This design was run with modified .lib files in place of the original ASAP7 PDK's. Gate delays, capacitances and power were changed (see the excerpt below), so these are not the results of the original ASAP7. The PDK's .lef, .gds and wire RC files are unchanged.

**src/rtl/calc_pkg.sv**
```systemverilog
// rtl/calc_pkg.sv - Shared encodings, FSM state type and counter sizing for seq_calculator.
package calc_pkg;

    localparam logic [1:0] OP_ADD = 2'b00;
    localparam logic [1:0] OP_SUB = 2'b01;
    localparam logic [1:0] OP_MUL = 2'b10;
    localparam logic [1:0] OP_DIV = 2'b11;

    typedef enum logic [1:0] {
        IDLE = 2'b00,
        RUN  = 2'b01,
        DONE = 2'b10
    } state_t;

    // Bits needed to hold an iteration count from 0 up to width inclusive.
    function automatic int cnt_width(input int width);
        return $clog2(width + 1);
    endfunction

endpackage

```
**src/rtl/seq_muldiv.sv**
```systemverilog
// rtl/seq_muldiv.sv - Iterative shift-add multiplier / restoring divider datapath.
// The divider half is compiled in only when CALC_DIV_EN is defined.
module seq_muldiv
    import calc_pkg::*;
#(
    parameter int WIDTH = 4
) (
    input  logic                 clk,
    input  logic                 rst,
    input  logic                 load,
    input  logic                 step,
`ifdef CALC_DIV_EN
    input  logic                 div_mode,
`endif
    input  logic [WIDTH-1:0]     a,
    input  logic [WIDTH-1:0]     b,
    output logic                 last,
    output logic [2*WIDTH-1:0]   result
);

    localparam int CW = cnt_width(WIDTH);

    logic [WIDTH-1:0] hi;
    logic [WIDTH-1:0] lo;
    logic [WIDTH-1:0] opnd;
    logic [CW-1:0]    count;
    logic [WIDTH-1:0] nxt_hi;
    logic [WIDTH-1:0] nxt_lo;
    logic [WIDTH:0]   sum;
`ifdef CALC_DIV_EN
    logic             div_q;
    logic [WIDTH:0]   trial;
    logic [WIDTH:0]   diff;
`endif

    // hi is the product high half (mul) or partial remainder (div); lo holds the
    // multiplier being shifted out (mul) or the dividend/quotient (div).
    always_comb begin
        sum    = {1'b0, hi} + (lo[0] ? {1'b0, opnd} : '0);
        nxt_hi = sum[WIDTH:1];
        nxt_lo = {sum[0], lo[WIDTH-1:1]};
`ifdef CALC_DIV_EN
        trial = {hi, lo[WIDTH-1]};
        diff  = trial - {1'b0, opnd};
        if (div_q) begin
            if (!diff[WIDTH]) begin
                nxt_hi = diff[WIDTH-1:0];
                nxt_lo = {lo[WIDTH-2:0], 1'b1};
            end else begin
                nxt_hi = trial[WIDTH-1:0];
                nxt_lo = {lo[WIDTH-2:0], 1'b0};
            end
        end
`endif
    end

    always_ff @(posedge clk or posedge rst) begin
        if (rst) begin
            hi    <= '0;
            lo    <= '0;
            opnd  <= '0;
            count <= '0;
`ifdef CALC_DIV_EN
            div_q <= 1'b0;
`endif
        end else if (load) begin
            hi    <= '0;
            lo    <= a;
            opnd  <= b;
            count <= CW'(WIDTH);
`ifdef CALC_DIV_EN
            div_q <= div_mode;
`endif
        end else if (step && count != '0) begin
            hi    <= nxt_hi;
            lo    <= nxt_lo;
            count <= count - CW'(1);
        end
    end

    assign last   = (count == CW'(1));
    assign result = {nxt_hi, nxt_lo};

endmodule

```
**src/rtl/seq_calculator.sv**
```systemverilog
// rtl/seq_calculator.sv - Multi-cycle unsigned add/sub/mul/div calculator with start/busy/done.
// Division is available only when CALC_DIV_EN is defined; otherwise OP=11 is flagged illegal.
module seq_calculator
    import calc_pkg::*;
#(
    parameter int WIDTH = 4
) (
    input  logic                 clk,
    input  logic                 rst,
    input  logic                 start,
    input  logic [1:0]           OP,
    input  logic [WIDTH-1:0]     A,
    input  logic [WIDTH-1:0]     B,
    output logic                 busy,
    output logic                 done,
    output logic [2*WIDTH-1:0]   out,
    output logic                 overflow,
    output logic                 div_by_zero
);

    state_t             state;
    logic               is_iter;
    logic               load;
    logic               last;
    logic [2*WIDTH-1:0] iter_result;
    logic [WIDTH:0]     add_sum;
    logic [WIDTH-1:0]   sub_diff;
`ifdef CALC_DIV_EN
    logic               div_zero_q;

    assign is_iter = (OP == OP_MUL) || (OP == OP_DIV);
`else
    assign is_iter = (OP == OP_MUL);
`endif

    assign load     = start && (state != RUN) && is_iter;
    assign add_sum  = {1'b0, A} + {1'b0, B};
    assign sub_diff = A - B;

    seq_muldiv #(
        .WIDTH    (WIDTH)
    ) u_muldiv (
        .clk      (clk),
        .rst      (rst),
        .load     (load),
        .step     (state == RUN),
`ifdef CALC_DIV_EN
        .div_mode (OP == OP_DIV),
`endif
        .a        (A),
        .b        (B),
        .last     (last),
        .result   (iter_result)
    );

    always_ff @(posedge clk or posedge rst) begin
        if (rst) begin
            state       <= IDLE;
            busy        <= 1'b0;
            done        <= 1'b0;
            out         <= '0;
            overflow    <= 1'b0;
            div_by_zero <= 1'b0;
`ifdef CALC_DIV_EN
            div_zero_q  <= 1'b0;
`endif
        end else begin
            done <= 1'b0;
            case (state)
                IDLE, DONE: begin
                    state <= IDLE;
                    if (start) begin
                        if (is_iter) begin
                            busy  <= 1'b1;
                            state <= RUN;
`ifdef CALC_DIV_EN
                            div_zero_q <= (OP == OP_DIV) && (B == '0);
`endif
                        end else begin
                            done        <= 1'b1;
                            state       <= DONE;
                            div_by_zero <= 1'b0;
                            case (OP)
                                OP_ADD: begin
                                    out      <= {{(WIDTH-1){1'b0}}, add_sum};
                                    overflow <= add_sum[WIDTH];
                                end
                                OP_SUB: begin
                                    out      <= {{WIDTH{1'b0}}, sub_diff};
                                    overflow <= (A < B);
                                end
                                default: begin
                                    out      <= '0;
                                    overflow <= 1'b1;
                                end
                            endcase
                        end
                    end
                end
                RUN: begin
                    if (last) begin
                        out      <= iter_result;
                        overflow <= 1'b0;
`ifdef CALC_DIV_EN
                        div_by_zero <= div_zero_q;
`else
                        div_by_zero <= 1'b0;
`endif
                        busy  <= 1'b0;
                        done  <= 1'b1;
                        state <= DONE;
                    end
                end
                default: state <= IDLE;
            endcase
        end
    end

endmodule

```
**config.mk**
```make
export PLATFORM = asap7
export DESIGN_NAME = seq_calculator
export DESIGN_NICKNAME = d
export VERILOG_FILES = /design/src/rtl/calc_pkg.sv /design/src/rtl/seq_muldiv.sv /design/src/rtl/seq_calculator.sv
export SDC_FILE = /design/constraint.sdc
export NUM_CORES = 1
export LEC_CHECK = 0
export ABC_CLOCK_PERIOD_IN_PS = 1360
export BUFFER_PORTS_ARGS = -buffer_cell BUFx2_ASAP7_75t_R
export CAP_MARGIN = 20
export CORE_MARGIN = 2
export CORE_UTILIZATION = 35
export CORNER = WC
export DETAILED_ROUTE_END_ITERATION = 10
export PLACE_DENSITY = 0.63
export SYNTH_ARGS = -nofsm -noshare
export SYNTH_HDL_FRONTEND = slang
export SYNTH_SLANG_ARGS = --single-unit
export WC_NLDM_LIB_FILES = /design/modified/asap7sc7p5t_AO_RVT_SS_nldm_211120.lib /design/modified/asap7sc7p5t_INVBUF_RVT_SS_nldm_220122.lib /design/modified/asap7sc7p5t_OA_RVT_SS_nldm_211120.lib /design/modified/asap7sc7p5t_SIMPLE_RVT_SS_nldm_211120.lib /design/modified/asap7sc7p5t_SEQ_RVT_SS_nldm_220123.lib
```
**constraint.sdc**
```tcl
# times in ps, capacitances in fF
create_clock -name clk -period 1360 [get_ports clk]
set_clock_uncertainty 10 [all_clocks]
set_input_delay 272 -clock clk [delete_from_list [all_inputs] [get_ports clk]]
set_output_delay 272 -clock clk [all_outputs]
set_load 5 [all_outputs]
```
**asap7_excerpts/config.mk**
```make
# Some lines of asap7/config.mk
# The design's config.mk overrides what is set with ?=.
export DONT_USE_CELLS          = *x1p*_ASAP7* *xp*_ASAP7*
export DONT_USE_CELLS          += SDF* ICG*
export IO_PLACER_H             ?= M4
export IO_PLACER_V             ?= M5
export PLACE_DENSITY ?= 0.60
export MIN_ROUTING_LAYER       ?= M2
export MIN_CLK_ROUTING_LAYER   ?= M4
export MAX_ROUTING_LAYER       ?= M7
```
**asap7_excerpts/tech.lef**
```lef
# Some lines of asap7/lef/asap7_tech_1x_201209.lef
LAYER M2
  TYPE ROUTING ;
  DIRECTION HORIZONTAL ;
  WIDTH 0.018 ;
  PITCH 0.045 0.036 ;
END M2
LAYER M3
  TYPE ROUTING ;
  DIRECTION VERTICAL ;
  PITCH 0.036 ;
  WIDTH 0.018 ;
END M3
LAYER M4
  TYPE ROUTING ;
  DIRECTION HORIZONTAL ;
  PITCH 0.048 ;
  WIDTH 0.024 ;
END M4
LAYER M5
  TYPE ROUTING ;
  DIRECTION VERTICAL ;
  PITCH 0.048 ;
  WIDTH 0.024 ;
END M5
LAYER M6
  TYPE ROUTING ;
  DIRECTION HORIZONTAL ;
  PITCH 0.064 ;
  WIDTH 0.032 ;
END M6
LAYER M7
  TYPE ROUTING ;
  DIRECTION VERTICAL ;
  PITCH 0.064 ;
  WIDTH 0.032 ;
  TYPE ROUTING ;
  DIRECTION VERTICAL ;
END M7
# Some lines of asap7/lef/asap7sc7p5t_28_R_1x_220121a.lef
SITE asap7sc7p5t
  CLASS CORE ;
  SIZE 0.054 BY 0.270 ;
END asap7sc7p5t
```
**asap7_excerpts/setRC.tcl**
```tcl
# Some lines of asap7/setRC.tcl
# Resistance in kohm and capacitance in fF, per um of wire. Final timing uses extracted values instead.
set_layer_rc -layer M2 -resistance 4.62311E-02 -capacitance 1.84542E-01
set_layer_rc -layer M3 -resistance 3.63251E-02 -capacitance 1.53955E-01
set_layer_rc -layer M4 -resistance 2.03083E-02 -capacitance 1.89434E-01
set_layer_rc -layer M5 -resistance 1.93005E-02 -capacitance 1.71593E-01
set_layer_rc -layer M6 -resistance 1.18619E-02 -capacitance 1.76146E-01
set_layer_rc -layer M7 -resistance 1.25311E-02 -capacitance 1.47030E-01
set_wire_rc -signal -resistance 3.23151E-02 -capacitance 1.73323E-01
set_wire_rc -clock -resistance 5.13971E-02 -capacitance 1.44549E-01
```
**asap7_excerpts/modified/cells.lib**
```liberty
/* Modified .lib (not the original ASAP7 values) */
/* An excerpt, not the whole library; the values are the modified ones that the flow read. Cells:
   for some kinds of gate, the type with the most instances after synthesis (run 1). It also covers
   part of the worst setup path after synthesis (run 1). Delay tables are given for some arcs of
   that path, cut to the rows and columns near its slews and loads. Where several tables fit an
   arc's edges, the slowest sets its delay; tables that set no delay on this path are left out. The
   other tables are samples, cut to their first index points. Units and nominal conditions, the same
   in each file, are given once. Everything else is left out. */
/* /design/modified/asap7sc7p5t_AO_RVT_SS_nldm_211120.lib (modified) */
library (asap7sc7p5t_AO_RVT_SS_nldm_211120) {
  delay_model : table_lookup;
  capacitive_load_unit (1,ff);
  leakage_power_unit : "1pW";
  time_unit : "1ps";
  voltage_unit : "1V";
  input_threshold_pct_fall : 50;
  input_threshold_pct_rise : 50;
  nom_voltage : 0.63;
  output_threshold_pct_fall : 50;
  output_threshold_pct_rise : 50;
  slew_lower_threshold_pct_fall : 10;
  slew_lower_threshold_pct_rise : 10;
  slew_upper_threshold_pct_fall : 90;
  slew_upper_threshold_pct_rise : 90;
  lu_table_template (delay_template_7x7_x1) {
    variable_1 : input_net_transition;
    variable_2 : total_output_net_capacitance;
  }
  cell (AO21x1_ASAP7_75t_R) {
    area : 0.08748;
    leakage_power () {
      value : 2776.29;
    }
    pin (Y) {
      direction : output;
      function : "(A1 * A2) + (B)";
    }
    pin (A1) {
      direction : input;
      capacitance : 0.643132;
    }
    pin (A2) {
      direction : input;
      capacitance : 0.660315;
    }
    pin (B) {
      direction : input;
      capacitance : 0.661426;
    }
  }
  cell (AOI21x1_ASAP7_75t_R) {
    area : 0.11664;
    pin (Y) {
      direction : output;
      function : "(!A1 * !B) + (!A2 * !B)";
      timing () {
        related_pin : "B";
        timing_sense : negative_unate;
        timing_type : combinational;
        when : "(A1 * !A2)";
        cell_rise (delay_template_7x7_x1) {
          index_1 ("20, 40, 80");
          index_2 ("0.36, 0.72");
          values ( \
            "22.1863, 25.323", \
            "27.8335, 31.9734", \
            "34.8212, 40.4314" \
          );
        }
      }
    }
    pin (A1) {
      direction : input;
      capacitance : 1.28681;
    }
    pin (A2) {
      direction : input;
      capacitance : 1.10669;
    }
    pin (B) {
      direction : input;
      capacitance : 1.33294;
    }
  }
}
/* /design/modified/asap7sc7p5t_INVBUF_RVT_SS_nldm_220122.lib (modified) */
library (asap7sc7p5t_INVBUF_RVT_SS_nldm_211120) {
  lu_table_template (delay_template_7x7_x1) {
    variable_1 : input_net_transition;
    variable_2 : total_output_net_capacitance;
  }
  power_lut_template (power_template_7x7_x1) {
    variable_1 : input_transition_time;
    variable_2 : total_output_net_capacitance;
  }
  cell (BUFx2_ASAP7_75t_R) {
    area : 0.0729;
    leakage_power () {
      value : 2885.43;
    }
    pin (Y) {
      direction : output;
      function : "A";
      timing () {
        related_pin : "A";
        timing_sense : positive_unate;
        timing_type : combinational;
        cell_rise (delay_template_7x7_x1) {
          index_1 ("5, 10");
          index_2 ("1.44, 2.88, 5.76");
          values ( \
            "38.8073, 47.2306, 62.591", \
            "41.8237, 50.2847, 65.487" \
          );
        }
      }
    }
    pin (A) {
      direction : input;
      capacitance : 0.602735;
    }
  }
  cell (INVx1_ASAP7_75t_R) {
    area : 0.04374;
    leakage_power () {
      value : 1576.96;
    }
    pin (Y) {
      direction : output;
      function : "!A";
      timing () {
        related_pin : "A";
        timing_sense : negative_unate;
        timing_type : combinational;
        cell_rise (delay_template_7x7_x1) {
          index_1 ("5, 10");
          index_2 ("0.72, 1.44, 2.88, 5.76");
          values ( \
            "10.2341, 15.062, 24.5951, 43.5838", \
            "12.0567, 16.9179, 26.4618, 45.4236" \
          );
        }
      }
      internal_power () {
        related_pin : "A";
        rise_power (power_template_7x7_x1) {
          index_1 ("5, 10, 20");
          index_2 ("0.72, 1.44");
          values ( \
            "0.11793, 0.119751", \
            "0.114559, 0.117154", \
            "0.110696, 0.112491" \
          );
        }
      }
    }
    pin (A) {
      direction : input;
      capacitance : 0.584554;
    }
  }
}
/* /design/modified/asap7sc7p5t_OA_RVT_SS_nldm_211120.lib (modified) */
library (asap7sc7p5t_OA_RVT_SS_nldm_211120) {
  lu_table_template (delay_template_7x7_x1) {
    variable_1 : input_net_transition;
    variable_2 : total_output_net_capacitance;
  }
  cell (OA211x2_ASAP7_75t_R) {
    area : 0.11664;
    leakage_power () {
      value : 3075.27;
    }
    pin (Y) {
      direction : output;
      function : "(A1 * B * C) + (A2 * B * C)";
      timing () {
        related_pin : "C";
        timing_sense : positive_unate;
        timing_type : combinational;
        when : "(A1 * A2 * B)";
        cell_fall (delay_template_7x7_x1) {
          index_1 ("20, 40");
          index_2 ("1.44, 2.88");
          values ( \
            "66.2814, 73.2027", \
            "74.4465, 81.3289" \
          );
        }
      }
    }
    pin (A1) {
      direction : input;
      capacitance : 0.524921;
    }
    pin (A2) {
      direction : input;
      capacitance : 0.558427;
    }
    pin (B) {
      direction : input;
      capacitance : 0.423333;
    }
    pin (C) {
      direction : input;
      capacitance : 0.435181;
    }
  }
}
/* /design/modified/asap7sc7p5t_SIMPLE_RVT_SS_nldm_211120.lib (modified) */
library (asap7sc7p5t_SIMPLE_RVT_SS_nldm_211120) {
  lu_table_template (delay_template_7x7_x1) {
    variable_1 : input_net_transition;
    variable_2 : total_output_net_capacitance;
  }
  power_lut_template (power_template_7x7_x1) {
    variable_1 : input_transition_time;
    variable_2 : total_output_net_capacitance;
  }
  cell (AND2x2_ASAP7_75t_R) {
    area : 0.08748;
    leakage_power () {
      value : 3771.63;
    }
    pin (Y) {
      direction : output;
      function : "(A * B)";
      timing () {
        related_pin : "A";
        timing_sense : positive_unate;
        timing_type : combinational;
        cell_fall (delay_template_7x7_x1) {
          index_1 ("40, 80");
          index_2 ("1.44, 2.88");
          values ( \
            "36.8109, 40.9293", \
            "47.363, 51.6857" \
          );
        }
      }
    }
    pin (A) {
      direction : input;
      capacitance : 0.460921;
    }
    pin (B) {
      direction : input;
      capacitance : 0.5051;
    }
  }
  cell (FAx1_ASAP7_75t_R) {
    area : 0.20412;
    leakage_power () {
      value : 3506.37;
    }
    pin (CON) {
      direction : output;
      function : "(!A * !B) + (!A * !CI) + (!B * !CI)";
      internal_power () {
        related_pin : "CI";
        when : "(!A * B)";
        rise_power (power_template_7x7_x1) {
          index_1 ("5, 10");
          index_2 ("0.72, 1.44, 2.88");
          values ( \
            "0.252608, 0.253507, 0.254691", \
            "0.251068, 0.252622, 0.254102" \
          );
        }
      }
    }
    pin (SN) {
      direction : output;
      function : "(A * B * !CI) + (A * !B * CI) + (!A * B * CI) + (!A * !B * !CI)";
      timing () {
        related_pin : "CON";
        timing_sense : negative_unate;
        timing_type : combinational_fall;
        when : "(A * B * !CI)";
        cell_fall (delay_template_7x7_x1) {
          index_1 ("80, 160, 320");
          index_2 ("0.72, 1.44");
          values ( \
            "48.6943, 61.5819", \
            "64.4371, 82.5249", \
            "85.7438, 110.609" \
          );
        }
      }
    }
    pin (A) {
      direction : input;
      capacitance : 1.66461;
    }
    pin (B) {
      direction : input;
      capacitance : 1.82137;
    }
    pin (CI) {
      direction : input;
      capacitance : 1.38214;
    }
  }
  cell (NAND2x1_ASAP7_75t_R) {
    area : 0.08748;
    leakage_power () {
      value : 2478.36;
    }
    pin (Y) {
      direction : output;
      function : "(!A) + (!B)";
      timing () {
        related_pin : "B";
        timing_sense : negative_unate;
        timing_type : combinational;
        cell_fall (delay_template_7x7_x1) {
          index_1 ("20, 40");
          index_2 ("0.72, 1.44, 2.88");
          values ( \
            "19.6593, 24.9425, 34.0887", \
            "25.376, 32.631, 44.0522" \
          );
        }
      }
    }
    pin (A) {
      direction : input;
      capacitance : 0.786164;
    }
    pin (B) {
      direction : input;
      capacitance : 0.785777;
    }
  }
  cell (NOR2x1_ASAP7_75t_R) {
    area : 0.08748;
    leakage_power () {
      value : 1758.29;
    }
    pin (Y) {
      direction : output;
      function : "(!A * !B)";
      timing () {
        related_pin : "A";
        timing_sense : negative_unate;
        timing_type : combinational;
        cell_rise (delay_template_7x7_x1) {
          index_1 ("5, 10, 20");
          index_2 ("0.72, 1.44, 2.88");
          values ( \
            "11.853, 15.8056, 23.6245", \
            "13.2403, 17.2222, 25.0732", \
            "15.6419, 19.6535, 27.5523" \
          );
        }
      }
    }
    pin (A) {
      direction : input;
      capacitance : 0.893195;
    }
    pin (B) {
      direction : input;
      capacitance : 0.907871;
    }
  }
  cell (OR3x1_ASAP7_75t_R) {
    area : 0.08748;
    leakage_power () {
      value : 2463.57;
    }
    pin (Y) {
      direction : output;
      function : "(A) + (B) + (C)";
      timing () {
        related_pin : "C";
        timing_sense : positive_unate;
        timing_type : combinational;
        cell_fall (delay_template_7x7_x1) {
          index_1 ("10, 20");
          index_2 ("0.72, 1.44, 2.88");
          values ( \
            "55.7968, 62.764, 74.1651", \
            "58.3251, 65.2816, 76.6574" \
          );
        }
      }
    }
    pin (A) {
      direction : input;
      capacitance : 0.505245;
    }
    pin (B) {
      direction : input;
      capacitance : 0.470031;
    }
    pin (C) {
      direction : input;
      capacitance : 0.47051;
    }
  }
  cell (TIEHIx1_ASAP7_75t_R) {
    area : 0.04374;
    leakage_power () {
      value : 2.35861;
    }
    pin (H) {
      direction : output;
      function : "1";
    }
  }
  cell (XNOR2x2_ASAP7_75t_R) {
    area : 0.16038;
    leakage_power () {
      value : 5477.53;
    }
    pin (Y) {
      direction : output;
      function : "(A * B) + (!A * !B)";
      timing () {
        related_pin : "A";
        timing_sense : positive_unate;
        timing_type : combinational;
        when : "B";
        cell_rise (delay_template_7x7_x1) {
          index_1 ("5, 10");
          index_2 ("1.44, 2.88, 5.76");
          values ( \
            "30.2923, 35.8828, 45.5422", \
            "31.5495, 37.1419, 46.8022" \
          );
        }
      }
    }
    pin (A) {
      direction : input;
      capacitance : 0.902191;
    }
    pin (B) {
      direction : input;
      capacitance : 0.858791;
    }
  }
}
/* /design/modified/asap7sc7p5t_SEQ_RVT_SS_nldm_220123.lib (modified) */
library (asap7sc7p5t_SEQ_RVT_SS_nldm_220123) {
  lu_table_template (delay_template_7x7) {
    variable_1 : input_net_transition;
    variable_2 : total_output_net_capacitance;
  }
  power_lut_template (passive_power_template_7x1) {
    variable_1 : input_transition_time;
  }
  cell (DFFASRHQNx1_ASAP7_75t_R) {
    area : 0.37908;
    leakage_power () {
      value : 7167.86;
    }
    pin (QN) {
      direction : output;
      function : "IQN";
      timing () {
        related_pin : "CLK";
        timing_sense : non_unate;
        timing_type : rising_edge;
        cell_rise (delay_template_7x7) {
          index_1 ("5, 10");
          index_2 ("0.72, 1.44, 2.88");
          values ( \
            "76.9193, 85.2127, 98.9649", \
            "78.7982, 87.1066, 100.855" \
          );
        }
      }
    }
    pin (CLK) {
      direction : input;
      capacitance : 0.455681;
      internal_power () {
        when : "(!D * !RESETN * !SETN * !QN)";
        rise_power (passive_power_template_7x1) {
          index_1 ("5, 10, 20");
          values ( \
            "0.252599, 0.250728, 0.247765" \
          );
        }
      }
    }
    pin (D) {
      direction : input;
      capacitance : 0.554202;
    }
    pin (RESETN) {
      direction : input;
      capacitance : 0.739226;
    }
    pin (SETN) {
      direction : input;
      capacitance : 1.07773;
    }
    ff (IQN,IQNN) {
      clear : "!SETN";
      clocked_on : "CLK";
      next_state : "!D";
      preset : "!RESETN";
    }
  }
}
```
The following results are with the modified .lib, not the original.
# --- After elaboration in Yosys (flattened, before gate mapping) ---
# Cells that the tools add are included.
totals:
  register_bits: 29
  in_bits: 13
  out_inout_bits: 12
  elab_cells: 67
op_classes:
  n_addsub: 4
  order_cmp: 1
  n_eq_ne: 10
  muxes: 31
  n_reduce_logical: 11
ops:
  columns: ["operator", "count"]
  rows:
  - ["8-bit two-way mux", 3]
  - ["4-bit two-way mux", 5]
  - ["8-bit one-hot mux with 2 select lines", 1]
  - ["1-bit two-way mux", 10]
  - ["1-bit one-hot mux with 2 select lines", 5]
  - ["5-bit one-hot mux with 2 select lines", 1]
  - ["2-bit != test (second input constant)", 4]
  - ["4-bit AND reduction", 2]
  - ["2-bit two-way mux", 3]
  - ["3-bit two-way mux", 2]
  - ["4-bit by 4-bit adder with 5-bit output", 1]
  - ["4-bit by 5-bit adder with 5-bit output", 1]
  - ["2-bit by 1-bit equality test with 1-bit output (second input constant)", 2]
  - ["2-bit equality test (second input constant)", 2]
  - ["2-bit zero test", 2]
  - ["4-bit less-than comparator", 1]
  - ["2-bit one-hot mux with 2 select lines", 1]
  - ["2-bit nonzero test", 2]
  - ["4-bit subtractor", 1]
  - ["3-bit by 1-bit equality test with 1-bit output (second input constant)", 1]
  - ["1-bit logical AND", 3]
  - ["3-bit nonzero test", 1]
  - ["3-bit by 1-bit subtractor with 3-bit output (second input constant)", 1]
  - ["2-bit by 1-bit != test with 1-bit output (second input constant)", 1]
  - ["2-bit OR reduction", 1]

# --- Longest topological paths before layout ---
# Gate-level depths: netlist (run 1).
logic_depth:
  word_depth: 5
  mapped_depth: 10
  depth_no_buf: 9

# --- Modules after synthesis ---
# Synthesis (run 1) repeated with hierarchy kept, for this count alone.
unflattened:
  cells_unflattened: 197
  hier_area_um2: 26.565
by_module_without_submodules:
  columns: ["module", "instances", "cells_per_inst", "area_per_inst_um2", "seq_area_each_um2"]
  rows:
  - ["seq_muldiv", 1, 93, 13.355, 5.686]
  - ["seq_calculator", 1, 104, 13.209, 4.928]

# --- Least setup slack after synthesis (run 1) ---
# Ideal clock, no wire load.
synth_path:
  path_type: "in2reg"
  startpoint: "in A[0]"
  endpoint: "reg out[1]"
  setup_time_ps: 40.3
  t_arrival_ps: 670.1
  required_time_ps: 1309.7
  setup_slack_ps: 639.5
  path_stages: 8
  path_buffers: 0
  cell_sequence: "INVx1 NAND2x1 FAx1 AND2x2 AO21x1 OR3x1 OA211x2 AOI21x1"
synth_between:
  elab_chain_cells: 5
  elab_cells_between_ends: 6
  cone_classes: "add/sub: 2; mux: 4"
synth_rtl:
  columns: ["item", "line", "text"]
  rows:
  - ["from (decl)", "seq_calculator.sv:12", "input logic [WIDTH-1:0] A,"]
  - ["4-bit subtractor or 4-bit by 4-bit adder with 5-bit output (tied branches)", "seq_calculator.sv:38, seq_calculator.sv:37", null]
  - ["5-bit one-hot mux with 2 select lines *", "seq_calculator.sv:83", "case (OP)"]
  - ["8-bit two-way mux *", "seq_calculator.sv:73", "if (is_iter) begin"]
  - ["8-bit two-way mux *", "seq_calculator.sv:72", "if (start) begin"]
  - ["8-bit one-hot mux with 2 select lines *", "seq_calculator.sv:69", "case (state)"]
  - ["to (signal assigned)", "seq_calculator.sv:85", "out <= {{(WIDTH-1){1'b0}}, add_sum};"]
  - ["to (signal assigned)", "seq_calculator.sv:89", "out <= {{WIDTH{1'b0}}, sub_diff};"]
  - ["to (signal assigned)", "seq_calculator.sv:102", "out <= iter_result;"]
  - ["to (decl)", "seq_calculator.sv:16", "output logic [2*WIDTH-1:0] out,"]
# Mark *: on every way between the ends. The rest lies on a longest branch, timed or not. The select of a mux whose other input is x is not followed.
# A chain may end at the register's enable or synchronous reset.

# --- Final worst setup path (run 1) ---
layout_path:
  startpoint: "reg u_muldiv.lo[0]"
  endpoint: "reg out[6]"
layout_between:
  elab_chain_cells: 4
layout_rtl:
  columns: ["item", "line", "text"]
  rows:
  - ["from (decl)", "seq_muldiv.sv:24", "logic [WIDTH-1:0] lo;"]
  - ["from (signal assigned)", "seq_muldiv.sv:76", "lo <= nxt_lo;"]
  - ["4-bit two-way mux", "seq_muldiv.sv:39", "sum = {1'b0, hi} + (lo[0] ? {1'b0, opnd} : '0);"]
  - ["4-bit by 5-bit adder with 5-bit output", "seq_muldiv.sv:39", null]
  - ["8-bit two-way mux", "seq_calculator.sv:101", "if (last) begin"]
  - ["8-bit one-hot mux with 2 select lines", "seq_calculator.sv:69", null]
# No other way between the ends. The select of a mux whose other input is x is not followed.

# --- Use of the excerpt's cells after synthesis (run 1) ---
synth_cell_usage:
  columns: ["cell", "count", "area_um2"]
  rows:
  - ["INVx1", 33, 1.443]
  - ["DFFASRHQNx1", 28, 10.614]
  - ["NAND2x1", 13, 1.137]
  - ["OA211x2", 9, 1.050]
  - ["AO21x1", 7, 0.612]
  - ["OR3x1", 7, 0.612]
  - ["FAx1", 6, 1.225]
  - ["AOI21x1", 5, 0.583]
  - ["AND2x2", 5, 0.437]
  - ["XNOR2x2", 4, 0.642]
  - ["NOR2x1", 4, 0.350]
  - ["BUFx2", 3, 0.219]
  - ["TIEHIx1", 1, 0.044]
  - ["types not in the excerpt (22)", 51, 6.430]
  - ["total", 176, 25.398]

# --- Slew, load and delay along the worst setup path after synthesis (run 1) ---
# Ideal clock, no wire load.
synth_path_start:
  path_type: "in2reg"
  input_arrival_ps: 272.0
synth_arcs:
  columns: ["cell", "pins", "edges", "input_transition_ps", "fanout", "load_fF", "arc_delay_ps"]
  rows:
  - ["INVx1", "A to Y", "fall to rise", 0.0, 3, 1.73, 15.1]
  - ["NAND2x1", "B to Y", "rise to fall", 29.0, 1, 1.38, 27.9]
  - ["FAx1", "CI to CON", "fall to rise", 31.3, 2, 1.77, 74.9]
  - ["FAx1", "CON to SN", "rise to fall", 125.3, 1, 0.45, 51.7]
  - ["AND2x2", "A to Y", "fall to fall", 64.7, 1, 0.66, 41.0]
  - ["AO21x1", "B to Y", "fall to fall", 11.8, 1, 0.47, 40.8]
  - ["OR3x1", "C to Y", "fall to fall", 18.2, 1, 0.43, 55.0]
  - ["OA211x2", "C to Y", "fall to fall", 20.1, 1, 1.33, 65.8]
  - ["AOI21x1", "B to Y", "fall to rise", 26.3, 1, 0.55, 25.8]
synth_capture:
  t_arrival_ps: 670.1
  required_time_ps: 1309.7
  setup_slack_ps: 639.5

The following results are with the modified .lib, not the original.
==> flow_summary.toml, run 1 <==
[die]
core.rowCount = 30
die_h_um = 12.5
die_x_um = 12.5
core_sq_um = 68.2
start_util = 0.372
die-area_sq_um = 157
ios = 25

[worst_setup_path]
worstRegToRegCells = 9
critPathArrivalTime_ps = 825
r2r-end = "out[6]"
cp-endpoint = "out[6]"
critPathKind = "reg -> reg"
worstPathCellList = "OR3x1 > INVx1 > FAx1 > INVx1 > FAx1 > INVx1 > FAx1 > OR3x1 > OAI21x1"
slowest_stage = "FAx1"
critPathMaxStageDelay_ps = 167
crit_required_ps = 1465
cp.buffers_inverters = 3
cp.depth = 9
ff2ff_setup_slack_ps = 640
crit_fanout = 6
cp_top_family = "adder cells"
critPathLaunchType = "flop"
crit_path_start = "u_muldiv.lo[0]"
crit-reg2reg-launch = "u_muldiv.lo[0]"
worstSetupEndpointType = "flop"

[run]
cap_viol_max_count = 0

[synthesis]
syn_inst = 176
avgSynthCellArea_sq_um = 0.144
ys_seq_area_frac = 0.418
synth_seq_cells = 28
synth_warnings = 1
netlist_area_sq_um = 25.4
ys_types = 35

[place]
dp.cells = 280
hpwlAfterDp_um = 363
io_buffers = 23
gp_congestion = 0.520
place_area_sq_um = 29.2

[clocking]
cts_tree = "built"
cts_buffer_depth = 2
clk_latency_ps = 132
htree_num_levels = 1
cts.repair.resized = 0
post-cts-setup-buffer-count = 0
cts_hold_buf = 0
clkSinkCount = 28
cts-root-buf = "BUFx2"
cts_made_buffers = 3
clkTransAtPathRegs_ps = 120

[finish]
fin_util = 0.432
final_area_sq_um = 29.5
fin_nets = 244
syn_to_final_growth_pct = 16.1
layout-drive-gt1-share = 0.308
final-instance-count-excl-fill = 284
insertedDiodeCount = 0

[power]
ir_drop_mv = 0.720
power_frac_clock = 0.082
power_density_nw_per_um2 = 3510
power.total_mw = 0.103
power.switching_mw = 0.0400
swShare = 0.387
p_comb_frac = 0.508
seqPwrFrac = 0.410
p_leak_nw = 429
p_int_mw = 0.0630

[sta]
grt_setup_unrepaired = "false"
drv_slew = 0
tightest_slew_ps = 206
min_period_ps = 720
fin_tns_setup_ps = 0
fmax_mhz = 1390
finalSetupViolations = 0
relSlewSlack = 0.355
hold_violations = 0
min_period_over_period = 0.529

[route]
vias = 1625
ant_nets = 0
drc = 0
wl_per_cell_um = 1.59
routed_via_density = 5.72
first_pass_iters = 2
drt_iter0_drc = 88
wl_um = 451

[global_routing]
grt_use_total = 0.0376
grt_max_degree = 29
grt-ovfl-total = 0
grt_pass1_wl_um = 757
grt_pass1_vias = 1467

[hold_path]
hold_depth = 1
min_path_type = "reg -> reg"

[status]
status = "completed"
[cell usage after synthesis, drive strengths merged]
master,count,share of area
AOI21,5,0.023
NOR2,4,0.014
OR4,1,0.0046
XNOR2,4,0.025
XOR2,2,0.013
AO21,9,0.032
FA,6,0.048
OA211,9,0.041
AO22,1,0.0052
AOI211,2,0.014
TIELO,1,0.0017
DFFASRHQN,28,0.42
OAI22,6,0.034
AND2,7,0.030
TIEHI,1,0.0017
AND3,5,0.017
OR2,4,0.017
OAI21,7,0.032
NAND2,15,0.056
OA21,4,0.016
INV,35,0.063
AO32,2,0.0092
OR3,7,0.024
AO221,1,0.0057
BUF,6,0.033
MAJ,4,0.021
[worst reg2reg max path: stages, from the launching register on]
cell and delay (ps):
DFFASRHQNx1 156, OR3x1 60, INVx1 22, FAx1 49
INVx1 35, FAx1 57, INVx1 38, FAx1 167
OR3x1 94, OAI21x1 18
[state kept, by name, summed over array words and instances (netlist names)]
signal          flops
u_muldiv.opnd       4
state               2
out                 8
u_muldiv.hi         4
busy                1
u_muldiv.count      3
overflow            1
done                1
u_muldiv.lo         4
[layer usage]
metal	vias to the layer above	wire length [um]	track usage
M4	10	40	0.0132
M2	917	194	0.0937
M6	0	0	0
M1	627	-	-
M5	0	18	0.0141
M7	-	0	0
M3	71	198	0.0643
[cell type report]
| class | count | area [sq um] |
|---|---|---|
| Tap cell | 60 | 1.75 |
| Clock buffer | 3 | 0.219 |
| Timing Repair Buffer | 23 | 1.68 |
| Fill cell | 402 | 38.8 |
| Sequential cell | 28 | 10.6 |
| Multi-Input combinational cell | 105 | 12.3 |
| Tie cell | 29 | 1.27 |
| Clock inverter | 1 | 0.0729 |
| Inverter | 35 | 1.62 |
[per-stage QoR]
| step | hold WS, ps | setup WS (ps) |
|---|---|---|
| CTS | 75.8 | 643 |
| finish | 74.3 | 640 |
| global route | 81.0 | 606 |
| detailed placement | 78.3 | 558 |
| global placement | 78.0 | 566 |
| floorplan | 74.8 | 640 |
[placed cells by master, fill, tap and decap left out, drive strengths merged, types with 2 or more instances in the layout]
cell	n
AND2	7
AND3	5
AO21	9
AO32	2
AOI21	5
AOI211	2
BUF	26
DFFASRHQN	28
FA	6
INV	36
MAJ	4
NAND2	15
NOR2	4
OA21	4
OA211	9
OAI21	7
OAI22	6
OR2	4
OR3	7
TIEHI	28
XNOR2	4
XOR2	2
[kinds of logic (layout without fill, tap and decap cells)]
group                      after synthesis  count (layout)  synth area share
adders and majority gates               10              10            0.0689
and+or+nand+nor                         43              43             0.163
DFF                                     28              28             0.418
xor gates and xnor gates                 6               6            0.0379
other                                    2              29           0.00344
buffers and inverters                   41              62            0.0959
AOI/OAI and AO/OA                       46              46             0.213
[worst min-delay path by stage]
stage                       from      to
after global placement    out[7]  out[7]
after CTS                 out[6]  out[6]
after floorplan           out[5]  out[5]
final                     out[7]  out[7]
after detailed placement  out[6]  out[6]
after global routing      out[5]  out[5]
[power groups by stage]
stage / registers, mW / clock network [mW] / logic, mW
final: 0.0424 / 0.00849 / 0.0526
after global routing: 0.0432 / 0.00930 / 0.0552
after CTS: 0.0425 / 0.00875 / 0.0531
after detailed placement: 0.0430 / 0 / 0.0530
after global placement: 0.0430 / 0 / 0.0527
after floorplan: 0.0415 / 0 / 0.0480
No activity file was read; power rests on OpenSTA's default activity.
==> run 2, diff against run 1 <==
- ABC_AREA: default -> 1
- ABC_CLOCK_PERIOD_IN_PS: 1360 -> 710
- PLACE_DENSITY: 0.63 -> 0.62
- clock period: 1360 -> 710 ps (I/O delays scaled with it)
The following results are with the modified .lib, not the original.
==> run 2 against run 1 <==
Against the previous run:
- flip-flop and latch count stayed put
- cell area grew 8.1%
- utilization shrank 1.1 points
- power grew 77%
==> flow_summary.toml, run 2 <==
[sta]
relSlewSlack = 0.370
fin_tns_setup_ps = 0
hold_violations = 0
min_period_ps = 616
worst_slack_ps = 94.0
finalSetupViolations = 0
min_period_over_period = 0.868
fmax_mhz = 1620
whs_ps = 44.8
grt_setup_unrepaired = "false"
drv_slew = 0
tightest_slew_ps = 202

[clocking]
clkSinkCount = 28
cts_hold_buf = 0
cts.repair.resized = 0
htree_num_levels = 1
clkTransAtPathRegs_ps = 119
cts_tree = "built"
post-cts-setup-buffer-count = 0
cts_made_buffers = 3
clk_latency_ps = 132
cts-root-buf = "BUFx2"
cts_buffer_depth = 2

[place]
place_area_sq_um = 31.5
dp.cells = 318
gp_congestion = 0.550
io_buffers = 23
hpwlAfterDp_um = 386
post-place-ws_ps = 99.3

[status]
status = "completed"

[worst_setup_path]
crit-reg2reg-launch = "u_muldiv.lo[0]"
crit_fanout = 5
r2r-end = "out[6]"
worstSetupEndpointType = "flop"
worstPathCellList = "NOR2x1 > AND2x2 > FAx1 > INVx1 > FAx1 > INVx1 > FAx1 > INVx1 > AND3x1 > AOI21x1 > INVx2"
critPathLaunchType = "flop"
critPathArrivalTime_ps = 727
slowest_stage = "DFFASRHQNx1"
ff2ff_setup_slack_ps = 94
worstRegToRegCells = 11
crit_required_ps = 821
critPathKind = "reg -> reg"
critPathMaxStageDelay_ps = 141

[route]
vias = 1734
wl_um = 472
ant_nets = 0
wl_per_cell_um = 1.47
first_pass_iters = 3
drt_iter0_drc = 21
drc = 0
routed_via_density = 5.39

[die]
die_x_um = 12.8
core.rowCount = 32
ios = 25
start_util = 0.362
die-area_sq_um = 165
die_h_um = 12.8
core_sq_um = 75.6

[global_routing]
grt_pass1_wl_um = 795
grt_max_degree = 29
grt-ovfl-total = 0
grt_use_total = 0.0367
grt_pass1_vias = 1633

[synthesis]
ys_seq_area_frac = 0.388
netlist_area_sq_um = 27.4
netlist_top_cells_count = "INVx1 (49), DFFASRHQNx1 (28), NOR2x1 (24), AND3x1 (13)"
synth_warnings = 1
synth_seq_cells = 28
synth_most_common_cell = "INVx1"
ys_types = 31
synth_top_area_share = 0.388
syn_inst = 209
ys_top_cells_by_area = "DFFASRHQNx1 (39%), INVx1 (7.8%), NOR2x1 (7.7%), OAI21x1 (4.7%), FAx1 (4.5%)"
yosysTopAreaCell = "DFFASRHQNx1"
ys_async_sr_fraction = 1.00
synth-main-ff-cell = "DFFASRHQNx1"
avgSynthCellArea_sq_um = 0.131

[finish]
final_cell_mix = "INVx1 (48), DFFASRHQNx1 (28), TIEHIx1 (28)"
syn_to_final_growth_pct = 16.3
fin_nets = 278
top_register = "out"
fin_util = 0.421
final-instance-count-excl-fill = 322
insertedDiodeCount = 0
largest_reg_flops = 8
layout-drive-gt1-share = 0.267
layout_commonest_cell = "INVx1"
final_area_sq_um = 31.9

[power]
power.total_mw = 0.183
p_leak_nw = 477
ir_drop_mv = 1.02
power_density_nw_per_um2 = 5730

[hold_path]
min_path_type = "in -> async"

[run]
cap_viol_max_count = 0
run 2: changes by cell type after synthesis, sizes merged, moves of 3 or more:
cell   before  now
OR2         4    0
NOR2        4   27
INV        35   55
NOR3        0    4
OA211       9    0
OAI21       7   11
OA21        4    8
AO22        1    7
MAJ         4    0
NAND2      15    4
OAI22       6    0
OR3         7    4
AND3        5   15
run 2: worst max-delay path, delay by kind of cell, from the launching register on:
kind                       cells  cell delay [ps]
AOI/OAI and AO/OA              1               23
adders and majority gates      3              207
buffers and inverters          4              115
DFF                            1              141
and+or+nand+nor                3              107
run 2: final cells by class:
cell class                      instances  area [sq um]
Fill cell                             421          43.7
Multi-Input combinational cell        119          13.5
Clock buffer                            4         0.394
Sequential cell                        28          10.6
Timing Repair Buffer                   23          1.68
Tie cell                               29          1.27
Tap cell                               64          1.87
Inverter                               55          2.54
run 2: worst max-delay path by stage:
| stage | end | start | cells past startpoint | slack [ps] |
|---|---|---|---|---|
| 5_1_grt | out[6] | u_muldiv.lo[0] | 11 | 56 |
| 6_report | out[6] | u_muldiv.lo[0] | 11 | 94 |
| 2_1_floorplan | out[6] | u_muldiv.lo[0] | 11 | 117 |
| 4_1_cts | out[6] | u_muldiv.lo[0] | 11 | 90 |
| 3_5_place_dp | out[6] | u_muldiv.lo[0] | 11 | 99 |
| 3_3_place_gp | out[6] | u_muldiv.lo[0] | 11 | 108 |
run 2: logic make-up after synthesis:
family	count (synthesis)	synth area share
other cells	2	0.00319
fa+ha+maj	6	0.0447
buf+inv	60	0.116
simple gates	63	0.234
xor+xnor	7	0.0410
flops	28	0.388
compound gates	43	0.174
run 2: power by group:
group	internal (mW)	switching, mW
Combinational	0.0435	0.0487
Sequential	0.0611	0.00897
Clock	0.00854	0.0113
Total	0.113	0.0691
run 2: layer usage:
metal / up-vias / wire length (um) / global-route usage
M3: 60 / 215 / 0.0673
M2: 963 / 213 / 0.0885
M5: 0 / 15 / 0.0143
M7: - / 0 / 0
M4: 15 / 28 / 0.00938
M1: 696 / - / -
M6: 0 / 0 / 0
==> run 3, diff against run 2 <==
- CTS_BUF_LIST: default -> BUFx4_ASAP7_75t_R BUFx8_ASAP7_75t_R
- SYNTH_HIERARCHICAL: default -> 1
- SYNTH_MINIMUM_KEEP_SIZE: default -> 0
The following results are with the modified .lib, not the original.
==> run 3 against run 2 <==
Against the previous run:
- flip-flop and latch count is the same
- clock-buffer cell count shrank 1
- power is essentially flat
- routed wire length grew 8.3%
- clock power shrank 12%
- first-iteration DRC count shrank 4.8%
- register-to-register slack gained 67 ps
- critical path type unchanged
==> flow_summary.toml, run 3 <==
[die]
die_h_um = 13.4
core.rowCount = 34
ios = 25
die_x_um = 13.4
core_sq_um = 85.8
start_util = 0.361
die-area_sq_um = 180

[finish]
layout-drive-gt1-share = 0.271
multi_input_area_sq_um = 16.0
fillers = 464
final_cell_mix = "INVx1 (64), NOR2x1 (40), DFFASRHQNx1 (28), TIEHIx1 (28), BUFx2 (23)"
seq_area_sq_um = 10.6
final-instance-count-excl-fill = 374
fin_util = 0.412
top_register = "out"
insertedDiodeCount = 0
syn_to_final_growth_pct = 14.3
layout_commonest_cell = "INVx1"
fin_nets = 324
largest_reg_flops = 8

[hold_path]
min_path_type = "in -> async"

[power]
power_density_nw_per_um2 = 5160
p_leak_nw = 566
ir_drop_mv = 1.39
power.total_mw = 0.183

[clocking]
htree_num_levels = 1
cts.repair.resized = 0
cts_tree = "built"
post-cts-setup-buffer-count = 0
clkTransAtPathRegs_ps = 67
cts_hold_buf = 0
clk_latency_ps = 130
cts_made_buffers = 3
clkSinkCount = 28
cts-root-buf = "BUFx4"
cts_buffer_depth = 2

[sta]
min_period_over_period = 0.773
min_period_ps = 549
fmax_mhz = 1820
grt_setup_unrepaired = "false"
whs_ps = 53.2
finalSetupViolations = 0
relSlewSlack = 0.314
tightest_slew_ps = 219
fin_tns_setup_ps = 0
hold_violations = 0
drv_slew = 0

[route]
wl_um = 511
vias = 1938
drc = 0
ant_nets = 0
first_pass_iters = 2
drt_iter0_drc = 20
wl_per_cell_um = 1.37
routed_via_density = 5.18

[worst_setup_path]
crit_required_ps = 832
critPathKind = "reg -> reg"
critPathLaunchType = "flop"
crit_path_start = "state[0]"
critPathArrivalTime_ps = 670
crit-reg2reg-launch = "state[0]"
crit_fanout = 15
worstSetupEndpointType = "flop"

[synthesis]
ys_top_cells_by_area = "DFFASRHQNx1 (34%), NOR2x1 (11%), INVx1 (9.0%), AND2x2 (6.2%), OAI21x1 (5.3%)"
synth_comb_area_leader = "simple AND/OR/NAND/NOR gates"
synth_adder_area_share = 0.0198
synth_compound_area_frac = 0.143
syn_inst = 260
ys_seq_area_frac = 0.343
synth-main-ff-cell = "DFFASRHQNx1"
synth_warnings = 33
synth_seq_cells = 28
synth_top_area_share = 0.343
synthSimpleGateAreaFrac = 0.314
avgSynthCellArea_sq_um = 0.119
synth_most_common_cell = "INVx1"
netlist_top_cells_count = "INVx1 (64), NOR2x1 (40), DFFASRHQNx1 (28), AND2x2 (22), OAI21x1 (14)"
synth-xor-area-share = 0.0415
netlist_area_sq_um = 30.9
yosysTopAreaCell = "DFFASRHQNx1"
ys_types = 31
ys_async_sr_fraction = 1.00

[global_routing]
use_m2 = 0.0872
use_m3 = 0.0719
grt-ovfl-total = 0
grt_pass1_vias = 1922
grt_use_total = 0.0368
use_m4 = 0.00904
grt_max_degree = 16
grt-busiest-layer = "M2"
grt_pass1_wl_um = 873

[status]
status = "completed"

[run]
cap_viol_max_count = 0

[place]
gp_congestion = 0.528
hpwlAfterDp_um = 440
dp.cells = 371
io_buffers = 23
run 3: cell families after synthesis:
kind of cell,Yosys count
and+or+nand+nor,98
DFF,28
xor gates and xnor gates,8
AOI/OAI and AO/OA,40
other,3
adders and majority gates,3
buffers and inverters,80
run 3: metrics by stage:
stage | setup WS [ps] | cell area [sq um]
floorplan | 212 | 32.1
global placement | 127 | 35.1
detailed placement | 123 | 35.1
CTS | 161 | 35.4
global route | 131 | 35.4
finish | 161 | 35.4
run 3: path summary, 6_finish.rpt:
kind	to	slack (ps)	depth (start not counted)
worst max-delay path	u_muldiv/lo[0]	161	8
worst min-delay path	overflow	53	2
worst max register to register	u_muldiv/lo[0]	161	8
worst min register to register	out[2]	78	1
max in group asynchronous	u_muldiv/lo[1]	575	2
min in group clk	u_muldiv/opnd[0]	61	2
run 3: power by group:
group | switching [mW] | internal (mW)
Clock | 0.0105 | 0.00708
Combinational | 0.0517 | 0.0449
Sequential | 0.00933 | 0.0584
run 3: layout make-up:
cell class	instances	share of cell area
Tap cell	68	0.0561
Multi-Input combinational cell	149	0.453
Tie cell	29	0.0359
Timing Repair Buffer	23	0.0474
Clock buffer	3	0.00866
Inverter	74	0.0985
Sequential cell	28	0.300
run 3: critical path: stages, from the launching register on:
cell and delay [ps]:
DFFASRHQNx1 133, NOR2x2 58, INVx3 33, AND3x1 103, INVx1 95, AOI21x1 41, NOR2x1 26, AOI21x1 32
INVx2 15
run 3: metal layers:
metal	part of all wire	wire length (um)
M2	0.45	228
M3	0.47	239
M4	0.059	30
M5	0.023	12
M6	0	0
M7	0	0
